$ cat src/rtl/shift_register_universal.sv
// shift_register_universal
//   WIDTH-bit universal register: hold, parallel load, logical shift left/right,
//   rotate left/right, with a saturating count of bits shifted out since the
//   last load or clear.
//
//   Optional feature macro: ARITH_SHIFT_EN
//     defined   -> Mode 110 is an arithmetic right shift (MSB replicated)
//     undefined -> Mode 110 behaves as hold
//
// Ports
//   Clock       in   rising-edge clock
//   Clear       in   synchronous active-high clear of all state
//   Enable      in   low: all state holds; high: Mode is acted on
//   Mode[2:0]   in   operation select
//   D           in   parallel load data
//   SerialInL   in   bit entering at the MSB on right shifts
//   SerialInR   in   bit entering at the LSB on left shifts
//   Q           out  register contents
//   SerialOut   out  last bit shifted or rotated out
//   ShiftCount  out  shifts since last load/clear, saturates at WIDTH
//   Drained     out  ShiftCount == WIDTH
module shift_register_universal #(
  parameter int WIDTH = 8,
  parameter int CW    = $clog2(WIDTH + 1)
) (
  input  logic             Clock,
  input  logic             Clear,
  input  logic             Enable,
  input  logic [2:0]       Mode,
  input  logic [WIDTH-1:0] D,
  input  logic             SerialInL,
  input  logic             SerialInR,
  output logic [WIDTH-1:0] Q,
  output logic             SerialOut,
  output logic [CW-1:0]    ShiftCount,
  output logic             Drained
);

  localparam logic [2:0] MODE_HOLD  = 3'b000;
  localparam logic [2:0] MODE_SHL   = 3'b001;
  localparam logic [2:0] MODE_SHR   = 3'b010;
  localparam logic [2:0] MODE_LOAD  = 3'b011;
  localparam logic [2:0] MODE_ROTL  = 3'b100;
  localparam logic [2:0] MODE_ROTR  = 3'b101;
`ifdef ARITH_SHIFT_EN
  localparam logic [2:0] MODE_ASHR  = 3'b110;
`endif

  localparam logic [CW-1:0] COUNT_FULL = CW'(WIDTH);

  logic [WIDTH-1:0] q_next;
  logic             so_next;
  logic [CW-1:0]    cnt_next;
  logic [CW-1:0]    cnt_inc;

  // Count never wraps: once full it sticks until a load or clear.
  assign cnt_inc = (ShiftCount == COUNT_FULL) ? ShiftCount : ShiftCount + 1'b1;

  always_comb begin
    q_next   = Q;
    so_next  = SerialOut;
    cnt_next = ShiftCount;
    case (Mode)
      MODE_SHL: begin
        q_next   = {Q[WIDTH-2:0], SerialInR};
        so_next  = Q[WIDTH-1];
        cnt_next = cnt_inc;
      end
      MODE_SHR: begin
        q_next   = {SerialInL, Q[WIDTH-1:1]};
        so_next  = Q[0];
        cnt_next = cnt_inc;
      end
      MODE_LOAD: begin
        q_next   = D;
        so_next  = 1'b0;
        cnt_next = '0;
      end
      MODE_ROTL: begin
        q_next  = {Q[WIDTH-2:0], Q[WIDTH-1]};
        so_next = Q[WIDTH-1];
      end
      MODE_ROTR: begin
        q_next  = {Q[0], Q[WIDTH-1:1]};
        so_next = Q[0];
      end
`ifdef ARITH_SHIFT_EN
      MODE_ASHR: begin
        q_next   = {Q[WIDTH-1], Q[WIDTH-1:1]};
        so_next  = Q[0];
        cnt_next = cnt_inc;
      end
`endif
      default: begin
        // MODE_HOLD, reserved 111, and 110 when arithmetic shift is absent
        q_next   = Q;
        so_next  = SerialOut;
        cnt_next = ShiftCount;
      end
    endcase
  end

  always_ff @(posedge Clock) begin
    if (Clear) begin
      Q          <= '0;
      SerialOut  <= 1'b0;
      ShiftCount <= '0;
    end else if (Enable) begin
      Q          <= q_next;
      SerialOut  <= so_next;
      ShiftCount <= cnt_next;
    end
  end

  // Decoded from the count register only, so no input reaches this output.
  assign Drained = (ShiftCount == COUNT_FULL);

endmodule

$ cat config.mk
export PLATFORM = asap7
export DESIGN_NAME = shift_register_universal
export DESIGN_NICKNAME = d
export VERILOG_FILES = /design/src/rtl/shift_register_universal.sv
export SDC_FILE = /design/constraint.sdc
export NUM_CORES = 1
export LEC_CHECK = 0
export ABC_AREA = 1
export BUFFER_PORTS_ARGS = -buffer_cell BUFx2_ASAP7_75t_R
export CAP_MARGIN = 5
export CORE_MARGIN = 1
export CORE_UTILIZATION = 45
export CORNER = TC
export DETAILED_ROUTE_END_ITERATION = 10
export GPL_TIMING_DRIVEN = 0
export PLACE_DENSITY = 0.77
export SYNTH_ARGS = -nofsm -noshare
export SYNTH_HDL_FRONTEND = slang
export SYNTH_SLANG_ARGS = --single-unit
$ cat constraint.sdc
# times in ps, capacitances in fF
create_clock -name Clock -period 480 [get_ports Clock]
set_input_delay 24 -clock Clock [delete_from_list [all_inputs] [get_ports Clock]]
set_output_delay 24 -clock Clock [all_outputs]
set_load 0.5 [all_outputs]
-- After elaboration in Yosys (flattened, before gate mapping)
Index checks and enable logic that the tools add are counted.
- bits in registers: 13
- latch bits: 0
- bits in writable memories: 0
- memory bits (read-only): 0
- bits of input ports: 16
- output and inout port bits: 14
- logic and storage cells: 24
- memories: 0
- $add $sub $neg: 1
- $mul: 0
- div/mod/pow operators: 0
- magnitude comparators: 0
- equal/unequal tests: 7
- shift-type cells: 0
- multiplexer cells: 4
- bitwise gates (word level): 0
- reductions and logical operators: 9
- operator list (kind ; count):
    $pmux W8 S5 ; 1
    $pmux W4 S2 ; 1
    $eq A3 B2 Y1 const B ; 2
    $eq A3 B3 Y1 const B ; 2
    $reduce_or A2 Y1 ; 3
    $reduce_bool A5 Y1 ; 1
    $add A4 B1 Y4 const B ; 1
    $eq A4 B4 Y1 const B ; 1
    $mux W4 ; 1
    $reduce_and A2 Y1 ; 2
    $eq A3 B1 Y1 const B ; 1
    $pmux W1 S3 ; 1
    $reduce_and A3 Y1 ; 1
    $reduce_bool A3 Y1 ; 1
    $ne A2 B2 Y1 const B ; 1
    $reduce_bool A2 Y1 ; 1

-- Logic depth before layout (Yosys ltp)
- depth after elaboration: 4
- mapped depth: 8
- gate-level depth less buffers: 7

-- Worst setup path before layout
Ideal clock, no wire load.
- path type: register to register
- from: reg ShiftCount[2]
- to: reg ShiftCount[0]
- library setup time: 21.4 ps
- data arrival time: 181.0 ps
- required time: 458.6 ps
- path slack: 277.6 ps
- cell stages (with the launch flop): 8
- path buffers: 0
- period minus slack after synthesis: 202.4 ps
- cells stage by stage: DFFHQNx1 > INVx2 > NOR2x1 > NAND2x1 > OAI21x1 > AOI21x1 > NAND2x1 > AOI21x1
- cells in the longest elaborated chain, start to end: 3
- ends and longest elaborated chain (element ; RTL line ; RTL):
    from (decl) ; 35 ; output logic [CW-1:0] ShiftCount,
    from (signal assigned) ; 111 ; ShiftCount <= cnt_next;
    $eq A4 B4 Y1 ; 57 ; assign cnt_inc = (ShiftCount == COUNT_FULL) ? ShiftCount : ShiftCount + 1'b1;
    $ne A2 B2 Y1 (no source line) ; n/a ;
    $reduce_and A3 Y1 (no source line) ; n/a ;
No other way between the ends.
A chain may end at the register's enable or synchronous reset.

-- Worst setup path in the final report
- from: reg ShiftCount[0]
- to: out Drained
- cells in the longest elaborated chain, start to end: 1
- ends and longest elaborated chain (element ; RTL line ; RTL):
    $eq A4 B4 Y1 ; 116 ; assign Drained = (ShiftCount == COUNT_FULL);
    to (decl) ; 36 ; output logic Drained
No other way between the ends.

==> run summary <==
Outcome = complete, no violations
Post-DP HPWL = 243 um
Post-layout min period = 225 ps
Synthesized Nets = 149
# clock sinks = 13
Avg WL per Cell = 1.38 um
Worst R2R Path Depth = 6
Register area share after synthesis = 0.235
Die area = 63.9 sq um
CTS Buf Count = 3
Critical Path End Type = output port
Placed Area = 19.3 sq um
Row cnt = 21
DRT M2 WL = 106 um
Startpoint types = register
Antenna Nets Post-Route = 0
Top Ports = 30
WL final = 282 um
Commonest non-fill, non-tap cell in the layout = BUFx2
RR Endpoint = ShiftCount[1]
Slew Limit Fails = 0
M4 WL post-DR = 20 um
Synth cell types = 24
First-pass GRT wire length = 479 um
Crit-path max cell delay = 67 ps
Ant. Diodes = 0
Cell Area, Synth = 16.2 sq um
Clock buffer depth = 2
H-tree Lvls = 1
Worst-Skew Late Latency = 42 ps
RD Place Congestion = 0.468
Pin count of the biggest net entering global routing = 11
Pwr/cell area = 4170 nW/um^2
Top sig layer = M5
Bufs and invs on worst path = 2
Hold WC Path Type = input pin to register
Finished Core Util = 0.581
Worst R2R Start = ShiftCount[0]
Port bufs = 26
R2R Setup Slk = 264 ps
Req. time, crit path = 456 ps
Maximum VDD drop = 1.24 mV
Cell Chain, Critical Path = AND2x2 > NAND2x1 > INVx1 > BUFx2
Crit-path max FO = 4
Hold Path End = Q[5]
Share of layout cells above drive strength 1 = 0.319
Post-CTS sizing = 0
RSZ-0062 raised after global routing = false
Part of the cycle the worst path needs = 0.469
Fin Hold WS = 2.13 ps
Fmax = 4.44 GHz
Setup Buffers After CTS = 0
Core area = 33.7 sq um
Yosys warnings = 1
Final WS setup = 255 ps
GRT Util Overall = 0.0561
Vias in the first global route = 1,170
Hold depth = 3
Die Ht = 7.99 um
DRC = 0
CTS root buffer = BUFx2
Area grow syn2layout = 21.1%
Synthesized flop and latch total = 13
Max Cap Viol = 0
Final instance area = 19.6 sq um
Leakage = 16.3 nW
Setup_tns = 0 ps
Vias = 1,164
Worst hold start = D[5]
Critical-path top delay cell = DFFHQNx1
Overflow after GRT = 0
Initial Util = 0.480
NumNets Final = 180
Initial DRC count = 6
Vias per cell = 5.68
Crit path kind = register to output port
CTS tree = built
Crit path arrival time = 201 ps
DR pass1 iterations = 2
Die X = 7.99 um
Top cell family by delay on the critical path = flip-flops
Most frequent cells in the layout = 31 x BUFx2, 27 x AOI21x1, 17 x NAND2x1, 16 x INVx1, 13 x DFFHQNx1
Final-report setup violation count = 0
Critical path startpoint = ShiftCount[0]
Relative slew slack = 0.779
M3 wire length = 138 um
Worst Tran Pin Value = 70.6 ps
Clock-pin slew on the worst setup and hold paths = 25 ps
Hold buffer count at cts = 0
Post-Synthesis Cells = 133
Fin. Hold Viols = 0
Setup WS pre-CTS = 265 ps
Syn avg cell area = 0.121 sq um
Final Skew = 3.49 ps
-- power by group --
| group | total, W | internal (W) | leakage [nW] | switching [W] |
|---|---|---|---|---|
| clock | 0.0000189 | 0.00000846 | 0.273 | 0.0000104 |
| combinational | 0.0000263 | 0.0000110 | 13.1 | 0.0000154 |
| sequential | 0.0000363 | 0.0000344 | 2.90 | 0.00000185 |
| total | 0.0000815 | 0.0000538 | 16.3 | 0.0000276 |
-- cells by family after synthesis --
| logic type | share of synthesized area |
|---|---|
| AOI/OAI and AO/OA | 0.338 |
| xor gates and xnor gates | 0.00993 |
| DFF | 0.235 |
| and+or+nand+nor | 0.288 |
| buffers and inverters | 0.130 |
-- cell usage after synthesis, drive strengths merged --
cell type	instances	area, sq um
NOR2	13	1.25
NAND2	21	2.07
AND3	2	0.175
OR4	1	0.102
NAND3	2	0.321
OAI21	8	0.933
XOR2	1	0.160
AOI21	27	3.15
INV	21	1.21
AND2	1	0.0875
AOI211	1	0.175
BUF	5	0.889
NOR3	4	0.642
OA21	4	0.408
AO21	9	0.787
DFFHQN	13	3.79
-- routing by layer --
| layer | GRT usage | up-vias |
|---|---|---|
| M2 | 0.111 | 599 |
| M7 | 0 | - |
| M6 | 0 | 0 |
| M1 | - | 492 |
| M5 | 0.0246 | 0 |
| M3 | 0.115 | 52 |
| M4 | 0.0241 | 21 |
-- worst max path at each step --
stage | endpoint | slack, ps | cells past startpoint
after floorplan | ShiftCount[0] | 278 | 7
final | Drained | 255 | 4
after CTS | Drained | 254 | 4
after global routing | Drained | 247 | 5
after global placement | ShiftCount[1] | 264 | 7
after detailed placement | ShiftCount[0] | 265 | 6
-- final cells by class --
cell class / count / area [sq um]
Fill cell: 182 / 14.1
Inverter: 21 / 1.21
Sequential cell: 13 / 3.79
Multi-Input combinational cell: 94 / 10.3
Buffer: 5 / 0.889
Tap cell: 42 / 1.22
Timing Repair Buffer: 26 / 1.90
Clock buffer: 4 / 0.292
-- registers in the layout, summed over array words and instances, names as in the netlist --
signal	count
SerialOut	1
Q	8
ShiftCount	4
-- worst reg2reg max path: cells and delay by family, from the launching register on --
| family | cells | stage delay, ps |
|---|---|---|
| simple gates | 3 | 77 |
| flops | 1 | 67 |
| compound gates | 3 | 58 |
-- stage by stage --
stage	std cells	total power (W)
floorplan	133	0.0000583
global placement	201	0.0000639
detailed placement	201	0.0000641
CTS	205	0.0000821
global route	205	0.0000843
finish	205	0.0000815
Power figures use the tool's default switching activity.
